`src/rtl/fetch_unit_if.sv`:
```
// Fetch unit bundle: imem request/response, redirect, and decode-side handshake.
// Perf counter signals exist only when FETCH_PERF_CNT_EN is defined.
interface fetch_unit_if #(parameter int XLEN = 32);
  logic            imem_req;
  logic [XLEN-1:0] imem_addr;
  logic            imem_gnt;
  logic            imem_rvalid;
  logic [XLEN-1:0] imem_rdata;
  logic            redirect;
  logic [XLEN-1:0] redirect_pc;
  logic            inst_valid;
  logic            inst_ready;
  logic [XLEN-1:0] inst;
  logic [XLEN-1:0] inst_pc;
  logic [4:0]      op;
  logic            redirect_misaligned;
`ifdef FETCH_PERF_CNT_EN
  logic [31:0]     perf_fetched;
  logic [31:0]     perf_flushed;

  modport master (
    input  imem_gnt, imem_rvalid, imem_rdata, redirect, redirect_pc, inst_ready,
    output imem_req, imem_addr, inst_valid, inst, inst_pc, op, redirect_misaligned,
    output perf_fetched, perf_flushed
  );
  modport slave (
    output imem_gnt, imem_rvalid, imem_rdata, redirect, redirect_pc, inst_ready,
    input  imem_req, imem_addr, inst_valid, inst, inst_pc, op, redirect_misaligned,
    input  perf_fetched, perf_flushed
  );
`else
  modport master (
    input  imem_gnt, imem_rvalid, imem_rdata, redirect, redirect_pc, inst_ready,
    output imem_req, imem_addr, inst_valid, inst, inst_pc, op, redirect_misaligned
  );
  modport slave (
    output imem_gnt, imem_rvalid, imem_rdata, redirect, redirect_pc, inst_ready,
    input  imem_req, imem_addr, inst_valid, inst, inst_pc, op, redirect_misaligned
  );
`endif
endinterface

```
`src/rtl/fetch_unit.sv`:
```
// Instruction fetch: PC, credit-limited imem requests, in-order instruction FIFO, redirect flush.
// Optional perf counters (perf_fetched/perf_flushed) under FETCH_PERF_CNT_EN.
module fetch_unit #(
  parameter int              XLEN       = 32,
  parameter logic [XLEN-1:0] RESET_PC   = '0,
  parameter int              FIFO_DEPTH = 2
) (
  input logic          clk,
  input logic          rst,
  fetch_unit_if.master bus
);
  localparam int AW = $clog2(FIFO_DEPTH);
  localparam int CW = AW + 1;
  localparam int SW = CW + 2;

  logic [XLEN-1:0] pc_q, pc_d;
  logic [FIFO_DEPTH-1:0][XLEN-1:0] data_q, data_d, dpc_q, dpc_d, apc_q, apc_d;
  logic [AW-1:0] wr_q, wr_d, rd_q, rd_d, aw_q, aw_d, ar_q, ar_d;
  logic [CW-1:0] count_q, count_d, inflight_q, inflight_d, discard_q, discard_d;
  logic          misal_q, misal_d;
  logic          req, issue, resp_keep, resp_drop, pop;
  logic [SW-1:0] used, outstanding;

  // Stale responses still occupy credit so the FIFO can never overflow.
  assign used        = SW'(count_q) + SW'(inflight_q) + SW'(discard_q);
  assign req         = !rst && !bus.redirect && (used < SW'(FIFO_DEPTH));
  assign issue       = req && bus.imem_gnt;
  assign resp_drop   = bus.imem_rvalid && (discard_q != '0);
  assign resp_keep   = bus.imem_rvalid && (discard_q == '0);
  assign pop         = bus.inst_valid && bus.inst_ready;
  assign outstanding = SW'(discard_q) + SW'(inflight_q) + SW'(issue) - SW'(bus.imem_rvalid);

  always_comb begin
    pc_d       = pc_q;
    data_d     = data_q;
    dpc_d      = dpc_q;
    apc_d      = apc_q;
    wr_d       = wr_q;
    rd_d       = rd_q;
    aw_d       = aw_q;
    ar_d       = ar_q;
    discard_d  = discard_q;
    misal_d    = bus.redirect && (bus.redirect_pc[1:0] != 2'b00);
    count_d    = count_q + CW'(resp_keep) - CW'(pop);
    inflight_d = inflight_q + CW'(issue) - CW'(resp_keep);
    if (issue) begin
      pc_d        = pc_q + XLEN'(4);
      apc_d[aw_q] = pc_q;
      aw_d        = aw_q + AW'(1);
    end
    // Address FIFO pairs each kept response with the PC it was issued for.
    if (resp_keep) begin
      data_d[wr_q] = bus.imem_rdata;
      dpc_d[wr_q]  = apc_q[ar_q];
      wr_d         = wr_q + AW'(1);
      ar_d         = ar_q + AW'(1);
    end
    if (pop)       rd_d      = rd_q + AW'(1);
    if (resp_drop) discard_d = discard_q - CW'(1);
    if (bus.redirect) begin
      pc_d       = {bus.redirect_pc[XLEN-1:2], 2'b00};
      wr_d       = '0;
      rd_d       = '0;
      aw_d       = '0;
      ar_d       = '0;
      count_d    = '0;
      inflight_d = '0;
      discard_d  = CW'(outstanding);
    end
  end

  always_ff @(posedge clk) begin
    if (rst) begin
      pc_q       <= RESET_PC;
      wr_q       <= '0;
      rd_q       <= '0;
      aw_q       <= '0;
      ar_q       <= '0;
      count_q    <= '0;
      inflight_q <= '0;
      discard_q  <= '0;
      misal_q    <= 1'b0;
    end else begin
      pc_q       <= pc_d;
      wr_q       <= wr_d;
      rd_q       <= rd_d;
      aw_q       <= aw_d;
      ar_q       <= ar_d;
      count_q    <= count_d;
      inflight_q <= inflight_d;
      discard_q  <= discard_d;
      misal_q    <= misal_d;
    end
  end

  always_ff @(posedge clk) begin
    data_q <= data_d;
    dpc_q  <= dpc_d;
    apc_q  <= apc_d;
  end

  assign bus.imem_req            = req;
  assign bus.imem_addr           = pc_q;
  assign bus.inst_valid          = (count_q != '0);
  assign bus.inst                = bus.inst_valid ? data_q[rd_q] : '0;
  assign bus.inst_pc             = bus.inst_valid ? dpc_q[rd_q] : '0;
  assign bus.op                  = bus.inst[6:2];
  assign bus.redirect_misaligned = misal_q;

`ifdef FETCH_PERF_CNT_EN
  logic [31:0]   fetched_q, fetched_d, flushed_q, flushed_d;
  logic [SW-1:0] cancelled;

  // The redirect-cycle pop is a real delivery, not a flushed entry.
  assign cancelled = SW'(count_q) + SW'(inflight_q) - SW'(pop);

  always_comb begin
    fetched_d = fetched_q + 32'(pop);
    flushed_d = flushed_q;
    if (bus.redirect) flushed_d = flushed_q + 32'(cancelled);
  end

  always_ff @(posedge clk) begin
    if (rst) begin
      fetched_q <= '0;
      flushed_q <= '0;
    end else begin
      fetched_q <= fetched_d;
      flushed_q <= flushed_d;
    end
  end

  assign bus.perf_fetched = fetched_q;
  assign bus.perf_flushed = flushed_q;
`endif
endmodule

```
`src/flat_wrapper.sv`:
```
// flat-port wrapper written by rule: the top's interface ports become plain ports
module fetch_unit_flat 
#(
  parameter int              XLEN       = 32,
  parameter logic [XLEN-1:0] RESET_PC   = '0,
  parameter int              FIFO_DEPTH = 2
)
  (clk, rst, bus_imem_gnt, bus_imem_rvalid, bus_imem_rdata, bus_redirect, bus_redirect_pc, bus_inst_ready, bus_imem_req, bus_imem_addr, bus_inst_valid, bus_inst, bus_inst_pc, bus_op, bus_redirect_misaligned);
  fetch_unit_if #(.XLEN(XLEN)) bus_i ();
  input logic clk;
  input logic rst;
  input wire logic [$bits(bus_i.imem_gnt)-1:0] bus_imem_gnt;
  input wire logic [$bits(bus_i.imem_rvalid)-1:0] bus_imem_rvalid;
  input wire logic [$bits(bus_i.imem_rdata)-1:0] bus_imem_rdata;
  input wire logic [$bits(bus_i.redirect)-1:0] bus_redirect;
  input wire logic [$bits(bus_i.redirect_pc)-1:0] bus_redirect_pc;
  input wire logic [$bits(bus_i.inst_ready)-1:0] bus_inst_ready;
  output wire logic [$bits(bus_i.imem_req)-1:0] bus_imem_req;
  output wire logic [$bits(bus_i.imem_addr)-1:0] bus_imem_addr;
  output wire logic [$bits(bus_i.inst_valid)-1:0] bus_inst_valid;
  output wire logic [$bits(bus_i.inst)-1:0] bus_inst;
  output wire logic [$bits(bus_i.inst_pc)-1:0] bus_inst_pc;
  output wire logic [$bits(bus_i.op)-1:0] bus_op;
  output wire logic [$bits(bus_i.redirect_misaligned)-1:0] bus_redirect_misaligned;
  assign bus_i.imem_gnt = bus_imem_gnt;
  assign bus_i.imem_rvalid = bus_imem_rvalid;
  assign bus_i.imem_rdata = bus_imem_rdata;
  assign bus_i.redirect = bus_redirect;
  assign bus_i.redirect_pc = bus_redirect_pc;
  assign bus_i.inst_ready = bus_inst_ready;
  assign bus_imem_req = bus_i.imem_req;
  assign bus_imem_addr = bus_i.imem_addr;
  assign bus_inst_valid = bus_i.inst_valid;
  assign bus_inst = bus_i.inst;
  assign bus_inst_pc = bus_i.inst_pc;
  assign bus_op = bus_i.op;
  assign bus_redirect_misaligned = bus_i.redirect_misaligned;
  fetch_unit #(.XLEN(XLEN), .RESET_PC(RESET_PC), .FIFO_DEPTH(FIFO_DEPTH)) u_core (.clk(clk), .rst(rst), .bus(bus_i));
endmodule
```
`config.mk`:
```
export PLATFORM = ihp-sg13g2
export DESIGN_NAME = fetch_unit_flat
export DESIGN_NICKNAME = d
export VERILOG_FILES = /design/src/rtl/fetch_unit_if.sv /design/src/rtl/fetch_unit.sv /design/src/flat_wrapper.sv
export SDC_FILE = /design/constraint.sdc
export NUM_CORES = 1
export LEC_CHECK = 0
export BUFFER_PORTS_ARGS = -buffer_cell sg13g2_buf_2
export CAP_MARGIN = 15
export CORE_UTILIZATION = 43
export CTS_CLUSTER_DIAMETER = 60
export DETAILED_ROUTE_END_ITERATION = 16
export PLACE_DENSITY = 0.69
export SYNTH_ARGS = -nofsm -noshare
export SYNTH_HDL_FRONTEND = slang
export SYNTH_SLANG_ARGS = --single-unit
```
`constraint.sdc`:
```
create_clock -name clk -period 1.25 [get_ports clk]
set_input_delay 0.1875 -clock clk [delete_from_list [all_inputs] [get_ports clk]]
set_output_delay 0.1875 -clock clk [all_outputs]
set_load 0.03 [all_outputs]
```
==> impl_metrics.env, run 1 <==
export IMPL_clkSinkCount=225
export IMPL_synth_top_area_share_pct=55.3
export IMPL_post_place_ws_ns=-0.135
export IMPL_drive_gt1_share_pct=26.8
export IMPL_die_area_sq_um=62600
export IMPL_synthFlopType="dfrbpq_1"
export IMPL_cts_tree="done"
export IMPL_clockBufferDepth=3
export IMPL_status="finished, violations left"
export IMPL_fin_crit_sh_pct=110
export IMPL_synth_most_common_cell="dfrbpq_1"
export IMPL_power_leakage_uw=1.29
export IMPL_r2r_start="u_core.count_q[0]"
export IMPL_ys_warn_count=1
export IMPL_clk_latency_ns=0.31
export IMPL_syn_inst=1092
export IMPL_critPathMaxFanout=6
export IMPL_crit_path_end_kind="flop"
export IMPL_track_usage_pct=8.62
export IMPL_r2r_end="u_core.bus.imem_addr[10]"
export IMPL_fill_cells=2171
export IMPL_busiest_layer="Metal2"
export IMPL_ctsRootBufferMaster="buf_8"
export IMPL_place_area_sq_um=24400
export IMPL_grt_start_max_net_pins=9
export IMPL_fmax_mhz=727
export IMPL_grt_setup_unrepaired="true"
export IMPL_violations="setup timing"
export IMPL_worst_ir_drop_vdd_mv=10.4
export IMPL_slew_headroom_pct=92.0
export IMPL_place_hpwl_mm=31.3
export IMPL_setup_viol=139
export IMPL_drt_wl_total_mm=41.8
export IMPL_worst_pin_slew_ns=0.202
export IMPL_r2r_slack_ns=-0.13
export IMPL_die_y_um=250
export IMPL_hold_path_class="input pin to flop"
export IMPL_coreArea_sq_um=45400
export IMPL_worstSetupStartpoint="u_core.count_q[0]"
export IMPL_fin_crit_ns=1.38
export IMPL_port_buffers=169
export IMPL_gr_usage_metal4_pct=0
export IMPL_netlist_top_cells_count="dfrbpq_1, a21oi_1, mux2_1"
export IMPL_yosysSeqAreaShare_pct=55.3
export IMPL_diodes=0
export IMPL_cp_cell_sequence="buf_1 -> o21ai_1 -> and4_2 -> buf_8 -> nand4_1 -> a221oi_1 -> and2_1"
export IMPL_stdcell_area_sq_um=29100
export IMPL_worst_slack_ns=-0.126
export IMPL_drt_initial_drc_count=454
export IMPL_grtUsagemetal3_pct=14.3
export IMPL_power_density_nw_per_um2=815
export IMPL_drtPass1Iterations=4
export IMPL_ys_top_cells_by_area="dfrbpq_1, mux2_1, a21oi_1, nand2_1, nor2_1"
export IMPL_nets=1729
export IMPL_drc=0
export IMPL_num_vias=8821
export IMPL_grtUsagemetal2_pct=20.8
export IMPL_critPathRequiredTime_ns=1.43
export IMPL_drv_fanout=0
export IMPL_maxCapViolCount=0
export IMPL_grt_pass1_vias=9395
export IMPL_yosysTopAreaCell="dfrbpq_1"
export IMPL_critical_path_arrival_ns=1.56
export IMPL_ys_seq_elements=225
export IMPL_io_pins=174
export IMPL_hold_viol=0
export IMPL_synth_area_per_cell_sq_um=18.3
export IMPL_timing_setup_critical_path_class="flop to flop"
export IMPL_avgRoutedWirePerCell_um=24.9
export IMPL_die_w_um=250
export IMPL_antenna_found_initial=0
export IMPL_htreeDepth=3
export IMPL_area_growth_syn_to_layout_pct=46.2
export IMPL_n_tap_cell=0
export IMPL_clk_pin_slew_worst_paths_ns=0.02
export IMPL_fin_skew_ns=0.00916
export IMPL_cts_buffers_inserted=42
export IMPL_std_cell_rows=56
export IMPL_detail_route_antenna_nets=0
export IMPL_synth_cell_type_count=36
export IMPL_r2r_cells=7
export IMPL_startpoint_type="flop"
export IMPL_crit_end="u_core.bus.imem_addr[10]"
export IMPL_routabilityCongestion=0.508
export IMPL_syn_area_sq_um=19900
export IMPL_grt_overflow_total=0
export IMPL_report_final_slew_viol_count=0
export IMPL_start_util_pct=43.9
export IMPL_grt_pass1_wl_mm=63.7
export IMPL_crit_slowest_cell="and4_2"
export IMPL_max_stage_delay_ns=0.29
export IMPL_drt_vias_per_instance=5.25
[layer usage]
| metal | wire [um] | vias up |
|---|---|---|
| Metal5 | 0 | - |
| Metal4 | 640 | 0 |
| Metal3 | 18800 | 107 |
| Metal2 | 22300 | 3880 |
| Metal1 | - | 4834 |
[power by group]
part           switching (uW)  internal [uW]  total, uW
clock                    2430           5490       7920
combinational            1460           1660       3120
sequential                617          12100      12700
total                    4510          19300      23800
[state kept, by name, summed over array words and instances (netlist names)]
register,flops
u_core.bus.redirect_misaligned,1
u_core.data_q,64
u_core.dpc_q,60
u_core.bus.imem_addr,30
u_core.inflight_q,2
u_core.rd_q,1
u_core.discard_q,2
u_core.count_q,2
u_core.apc_q,60
u_core.wr_q,1
u_core.aw_q,1
u_core.ar_q,1
[metrics by stage]
| stage | total power (uW) | hold slack (ns) | setup TNS (ns) | std cells | util (%) |
|---|---|---|---|---|---|
| 3_3_place_gp | 15300 | 0.274 | -1.83 | 1579 | 53.6 |
| 6_report | 23800 | 0.0749 | -7.87 | 1680 | 64.2 |
| 3_5_place_dp | 15400 | 0.279 | -5.72 | 1582 | 53.7 |
| 4_1_cts | 23700 | 0.0417 | -7.16 | 1659 | 61.8 |
| 2_1_floorplan | 14500 | 0.263 | -0.109 | 1319 | - |
| 5_1_grt | 24600 | 0.0449 | -22.05 | 1680 | 64.2 |
[worst min-delay path by stage]
stage	startpoint	endpoint	slack, ns	depth (start not counted)
3_5_place_dp	u_core.apc_q[52]	u_core.apc_q[52]	0.28	2
2_1_floorplan	u_core.apc_q[40]	u_core.apc_q[40]	0.26	2
6_report	bus_redirect_pc[3]	u_core.bus.imem_addr[3]	0.07	3
4_1_cts	bus_redirect_pc[3]	u_core.bus.imem_addr[3]	0.04	3
5_1_grt	bus_imem_rdata[24]	u_core.data_q[56]	0.04	2
3_3_place_gp	u_core.apc_q[61]	u_core.apc_q[61]	0.27	2
[critical path, delay by kind of cell (launching register included)]
| kind | cells | cell delay, ns |
|---|---|---|
| simple gates | 3 | 0.54 |
| flops | 1 | 0.19 |
| compound gates | 2 | 0.35 |
| buf+inv | 2 | 0.18 |
[cell families (layout without fill, tap and decap cells)]
group	Yosys count	after routing	share of synthesized area [%]
other	2	229	0.0728
XOR/XNOR	13	13	0.947
flip-flops	225	225	55.3
AO/OA/AOI/OAI	231	231	10.8
multiplexers	124	124	11.3
AND/OR/NAND/NOR	380	380	16.4
buffers and inverters	117	478	5.18
[cell type report]
class	count	area, sq um	share of cell area [%]
timing repair buffer	396	5780	19.8
sequential	225	11000	37.9
inverter	17	92.5	0.318
clock inverter	11	70.8	0.243
tie	229	1660	5.70
multi-input combinational	748	8350	28.6
clock buffer	54	2150	7.38
[repair_timing]
item	CTS	global route
setup buffers	12	23
pin swaps	17	30
endpoints found under the setup margin	124	168
resized for setup	201	119
hold buffers	0	0
[cell usage in the layout (no fill, tap or decap), types with 4 or more instances in the layout]
| cell | n |
|---|---|
| a21oi_1 | 121 |
| a21oi_2 | 60 |
| a22oi_1 | 18 |
| and2_1 | 9 |
| and3_1 | 4 |
| and4_1 | 5 |
| buf_1 | 111 |
| buf_16 | 57 |
| buf_2 | 134 |
| buf_4 | 19 |
| buf_8 | 129 |
| dfrbpq_1 | 214 |
| dfrbpq_2 | 11 |
| inv_1 | 22 |
| inv_2 | 6 |
| mux2_1 | 122 |
| nand2_1 | 88 |
| nand2_2 | 5 |
| nand2b_1 | 68 |
| nand3_1 | 15 |
| nand3b_1 | 5 |
| nand4_1 | 12 |
| nor2_1 | 83 |
| nor2_2 | 7 |
| nor2b_1 | 38 |
| nor3_1 | 11 |
| nor3_2 | 7 |
| nor4_2 | 8 |
| o21ai_1 | 27 |
| or2_1 | 5 |
| tiehi | 225 |
| tielo | 4 |
| xnor2_1 | 8 |
| xor2_1 | 5 |
No activity file was read; power rests on OpenSTA's default activity.
==> inputs of run 2 (changes only) <==
Settings changed: BUFFER_PORTS_ARGS -buffer_cell sg13g2_buf_2 to default, DONT_BUFFER_PORTS from default to 1, PLACE_DENSITY 0.69 to 0.64.
==> impl_metrics.env, run 2 (synthesis gave the netlist of run 1 again) <==
export IMPL_final_common_cell="tiehi"
export IMPL_power_density_nw_per_um2=795
export IMPL_drtPass1Iterations=4
export IMPL_n_tap_cell=0
export IMPL_antenna_found_initial=0
export IMPL_num_vias=8677
export IMPL_worst_path_buf_inv=3
export IMPL_routed_top_layer="Metal4"
export IMPL_r2r_end="u_core.apc_q[35]"
export IMPL_die_area_sq_um=62600
export IMPL_fin_crit_ns=1.32
export IMPL_cts_buffers_inserted=41
export IMPL_final_core_util_pct=62.0
export IMPL_clockBufferDepth=3
export IMPL_route_metal3_wl_mm=19.4
export IMPL_htreeDepth=3
export IMPL_drive_gt1_share_pct=21.0
export IMPL_cpLargestDelayFamily="simple AND/OR/NAND/NOR gates"
export IMPL_r2r_slack_ns=-0.07
export IMPL_worst_slack_ns=-0.0659
export IMPL_maxCapViolCount=0
export IMPL_critPathRequiredTime_ns=1.41
export IMPL_start_util_pct=43.9
export IMPL_wl_metal4_um=732
export IMPL_nets=1640
export IMPL_place_hpwl_mm=30.3
export IMPL_clkSinkCount=225
export IMPL_startpoint_type="flop"
export IMPL_ctsRootBufferMaster="buf_8"
export IMPL_worstSetupStartpoint="u_core.discard_q[1]"
export IMPL_area_growth_syn_to_layout_pct=41.4
export IMPL_fin_skew_ns=0.00920
export IMPL_final_cell_mix="tiehi, dfrbpq_1, mux2_1"
export IMPL_std_cell_rows=56
export IMPL_worst_ir_drop_vdd_mv=13.1
export IMPL_r2r_start="u_core.discard_q[1]"
export IMPL_violations="setup timing"
export IMPL_critical_path_arrival_ns=1.48
export IMPL_diodes=0
export IMPL_total_power_uw=22400
export IMPL_largestRegisters="u_core.data_q: 64 flops, u_core.apc_q: 60 flops, u_core.dpc_q: 60 flops"
export IMPL_track_usage_pct=8.30
export IMPL_drt_vias_per_instance=5.48
export IMPL_hold_path_class="input pin to flop"
export IMPL_drt_metal2_wl_mm=21.8
export IMPL_timing_setup_critical_path_class="flop to flop"
export IMPL_stdcell_area_sq_um=28200
export IMPL_clk_pin_slew_worst_paths_ns=0.03
export IMPL_largest_reg_flops=64
export IMPL_port_buffers=0
export IMPL_cp_cell_sequence="nor4_2 -> and4_2 -> buf_8 -> nand2_2 -> buf_16 -> buf_16 -> mux2_1"
export IMPL_crit_end="u_core.apc_q[35]"
export IMPL_io_pins=174
export IMPL_die_w_um=250
export IMPL_detail_route_antenna_nets=0
export IMPL_path_depth=7
export IMPL_drc=0
export IMPL_hold_viol=0
export IMPL_r2r_cells=7
export IMPL_report_final_slew_viol_count=0
export IMPL_power_leakage_uw=1.34
export IMPL_routabilityCongestion=0.531
export IMPL_grt_pass1_vias=8909
export IMPL_avgRoutedWirePerCell_um=26.5
export IMPL_grt_setup_unrepaired="true"
export IMPL_setup_viol=53
export IMPL_grt_overflow_total=0
export IMPL_worst_pin_slew_ns=0.323
export IMPL_drt_wl_total_mm=41.9
export IMPL_status="finished, violations left"
export IMPL_slew_headroom_pct=87.1
export IMPL_clk_latency_ns=0.29
export IMPL_die_y_um=250
export IMPL_place_area_sq_um=23600
export IMPL_grt_start_max_net_pins=42
export IMPL_max_stage_delay_ns=0.28
export IMPL_regMostFlops="u_core.data_q"
export IMPL_drv_fanout=0
export IMPL_fin_crit_sh_pct=105
export IMPL_fmax_mhz=760
export IMPL_drt_initial_drc_count=427
export IMPL_grt_pass1_wl_mm=61.0
export IMPL_crit_path_end_kind="flop"
export IMPL_crit_slowest_cell="and4_2"
export IMPL_cts_tree="done"
export IMPL_coreArea_sq_um=45400
export IMPL_crit_top_cell="buf_16"
export IMPL_critPathMaxFanout=8
run 2: area by class of cell:
cell class | instances | area, sq um
Clock buffer | 43 | 1730
Sequential cell | 225 | 11000
Tie cell | 229 | 1660
Clock inverter | 12 | 83.5
Inverter | 17 | 98.0
Timing Repair Buffer | 308 | 5150
Fill cell | 2170 | 17200
Multi-Input combinational cell | 748 | 8410
run 2: power breakdown:
group | internal (uW) | total, uW | switching [uW]
sequential | 12100 | 12700 | 608
clock | 4460 | 6710 | 2250
combinational | 1570 | 2980 | 1400
total | 18100 | 22400 | 4260
run 2: per-stage QoR:
step           hold slack, ns  std cells  worst slack (ns)  TNS [ns]
3_3_place_gp            0.254       1450           -0.0116   -0.0227
5_1_grt              0.000114       1582            -0.157    -12.12
6_report               0.0272       1582           -0.0659     -1.57
2_1_floorplan           0.263       1319           -0.0278    -0.109
3_5_place_dp            0.255       1451            -0.113    -0.963
4_1_cts              0.000664       1523           -0.0439     -1.20
run 2: what timing repair did:
| action | in CTS | in global routing |
|---|---|---|
| pin swaps | 13 | 48 |
| setup endpoints to repair | 96 | 229 |
| hold endpoints to repair | 28 | 24 |
| gates resized for setup | 125 | 141 |
| setup buffers | 7 | 36 |
| hold buffers | 10 | 21 |
run 2: layer usage:
metal,GRT usage [%],vias to the layer above
Metal5,0,-
Metal4,0,0
Metal3,14.3,124
Metal2,19.4,3895
Metal1,-,4658
run 2: worst min-delay path by stage:
stage,start,end,slack [ns],depth (start not counted)
floorplan,u_core.apc_q[40],u_core.apc_q[40],0.26,2
global placement,rst,u_core.bus.imem_addr[27],0.25,1
detailed placement,rst,u_core.bus.imem_addr[17],0.26,1
CTS,bus_imem_rdata[4],u_core.data_q[4],0.0007,1
global route,bus_imem_rdata[15],u_core.data_q[47],0.0001,1
finish,rst,u_core.bus.imem_addr[31],0.03,2
==> inputs of run 3 (changes only) <==
Settings changed: PLACE_DENSITY 0.64 to 0.62, SLEW_MARGIN from default to 20.
Clock period 1.25 ns to 1.5 ns, I/O delays scaled along.
==> impl_metrics.env, run 3 (synthesis gave the netlist of run 1 again) <==
export IMPL_final_cell_mix="tiehi, dfrbpq_1, a21oi_1"
export IMPL_clk_pin_slew_worst_paths_ns=0.03
export IMPL_hold_worst_slack_ns=0.0408
export IMPL_nets=1533
export IMPL_clkSinkCount=225
export IMPL_track_usage_pct=8.00
export IMPL_crit_path_end_kind="output port"
export IMPL_area_growth_syn_to_layout_pct=26.4
export IMPL_routabilityCongestion=0.520
export IMPL_fin_crit_ns=1.44
export IMPL_grt_pass1_vias=8505
export IMPL_slew_headroom_pct=86.5
export IMPL_drt_wl_total_mm=38.1
export IMPL_power_leakage_uw=1.43
export IMPL_cp_cell_sequence="nor2_2 -> buf_8 -> buf_2 -> buf_4 -> a21oi_1"
export IMPL_r2r_start="u_core.discard_q[1]"
export IMPL_maxCapViolCount=0
export IMPL_worst_pin_slew_ns=0.339
export IMPL_critical_path_arrival_ns=1.22
export IMPL_worstSetupStartpoint="u_core.count_q[0]"
export IMPL_die_area_sq_um=62600
export IMPL_drt_initial_drc_count=444
export IMPL_num_vias=8105
export IMPL_hold_path_class="input pin to flop"
export IMPL_grt_start_max_net_pins=42
export IMPL_whs_endpoint="u_core.bus.imem_addr[17]"
export IMPL_drive_gt1_share_pct=12.5
export IMPL_dp_cells=1412
export IMPL_diodes=0
export IMPL_port_buffers=0
export IMPL_htreeDepth=3
export IMPL_hp_start="bus_redirect_pc[17]"
export IMPL_antenna_found_initial=0
export IMPL_drv_fanout=0
export IMPL_drtPass1Iterations=5
export IMPL_place_hpwl_mm=29.2
export IMPL_fmax_mhz=692
export IMPL_final_common_cell="tiehi"
export IMPL_timing_setup_critical_path_class="flop to output port"
export IMPL_coreArea_sq_um=45400
export IMPL_grt_setup_unrepaired="true"
export IMPL_avgRoutedWirePerCell_um=25.7
export IMPL_n_tap_cell=0
export IMPL_power_density_nw_per_um2=759
export IMPL_gr_usage_metal4_pct=0
export IMPL_io_pins=174
export IMPL_regMostFlops="u_core.data_q"
export IMPL_crit_slowest_cell="a21oi_1"
export IMPL_final_core_util_pct=55.5
export IMPL_hold_depth=2
export IMPL_die_w_um=250
export IMPL_die_y_um=250
export IMPL_status="completed"
export IMPL_fin_skew_ns=0.0124
export IMPL_grt_overflow_total=0
export IMPL_startpoint_type="flop"
export IMPL_grt_pass1_wl_mm=58.3
export IMPL_critPathMaxFanout=8
export IMPL_setup_viol=0
export IMPL_report_final_slew_viol_count=0
export IMPL_fin_crit_sh_pct=96.3
export IMPL_cts_buffers_inserted=42
export IMPL_r2r_end="u_core.bus.imem_addr[10]"
export IMPL_largestRegisters="u_core.data_q: 64 flops, u_core.apc_q: 60 flops, u_core.dpc_q: 60 flops"
export IMPL_ctsRootBufferMaster="buf_8"
export IMPL_r2r_cells=6
export IMPL_std_cell_rows=56
export IMPL_clockBufferDepth=3
export IMPL_cts_tree="done"
export IMPL_largest_reg_flops=64
export IMPL_grtUsagemetal2_pct=18.2
export IMPL_drt_vias_per_instance=5.46
export IMPL_hold_viol=0
export IMPL_detail_route_antenna_nets=0
export IMPL_drc=0
export IMPL_max_stage_delay_ns=0.28
export IMPL_critPathRequiredTime_ns=1.27
export IMPL_start_util_pct=43.9
export IMPL_grtUsagemetal3_pct=14.1
export IMPL_r2r_slack_ns=0.09
export IMPL_busiest_layer="Metal2"
export IMPL_total_power_uw=19100
export IMPL_clk_latency_ns=0.30
export IMPL_instances_no_fill=1485
export IMPL_worst_ir_drop_vdd_mv=7.45
## run 3: changes by cell type in the layout (fill, tap and decap cells not counted), sizes merged
cell / previous run / this run
dlygate4sd3: 31 / 1
inv: 29 / 32
buf: 320 / 250
## run 3: worst max-delay path by stage
stage                     cells after the start  slack (ns)                       end
after global placement                        6        0.09   u_core.bus.imem_addr[7]
after floorplan                               8        0.07  u_core.bus.imem_addr[22]
after detailed placement                      6        0.03  u_core.bus.imem_addr[10]
after global routing                          5       -0.04            bus_inst_pc[7]
final                                         5        0.06            bus_inst_pc[7]
after CTS                                     6      0.0004           bus_inst_pc[23]
## run 3: per-layer routing
metal	vias to the layer above	wire length [um]	part of all wire (%)
Metal5	-	0	0
Metal4	0	494	1.3
Metal3	100	18400	48
Metal2	3568	19200	50
Metal1	4437	-	-
## run 3: power breakdown
part | total [uW] | switching (uW) | internal, uW
registers | 10600 | 492 | 10100
clock network | 6480 | 2030 | 4450
logic | 2050 | 1030 | 1020
## run 3: worst max-delay path: cells and delay by family, from the launching register on
kind,cells,cell delay (ns)
AOI/OAI and AO/OA,1,0.28
buffers and inverters,3,0.33
DFF,1,0.23
and+or+nand+nor,1,0.07
## run 3: layout make-up
| class | count | area (sq um) |
|---|---|---|
| fillers | 2469 | 20200 |
| inverters | 17 | 92.5 |
| clock buffers | 51 | 2070 |
| repair buffers | 200 | 2240 |
| tie cells | 229 | 1660 |
| clock inverters | 15 | 114 |
| flip-flops and latches | 225 | 11000 |
| multi-input cells | 748 | 7980 |
## run 3: what timing repair did
action,in CTS,in global routing
hold buffers,1,0
pin swaps,0,1
hold endpoints to repair,23,0
gates resized for setup,24,24
endpoints found under the setup margin,47,54
setup buffers,0,2
## run 3: through the flow
step | cell area [sq um] | setup WS (ns) | setup TNS, ns
2_1_floorplan | 21600 | 0.0696 | 0
3_3_place_gp | 22800 | 0.0851 | 0
6_report | 25200 | 0.0558 | 0
4_1_cts | 25100 | 0.000374 | 0
5_1_grt | 25200 | -0.0368 | -0.158
3_5_place_dp | 22800 | 0.0294 | 0
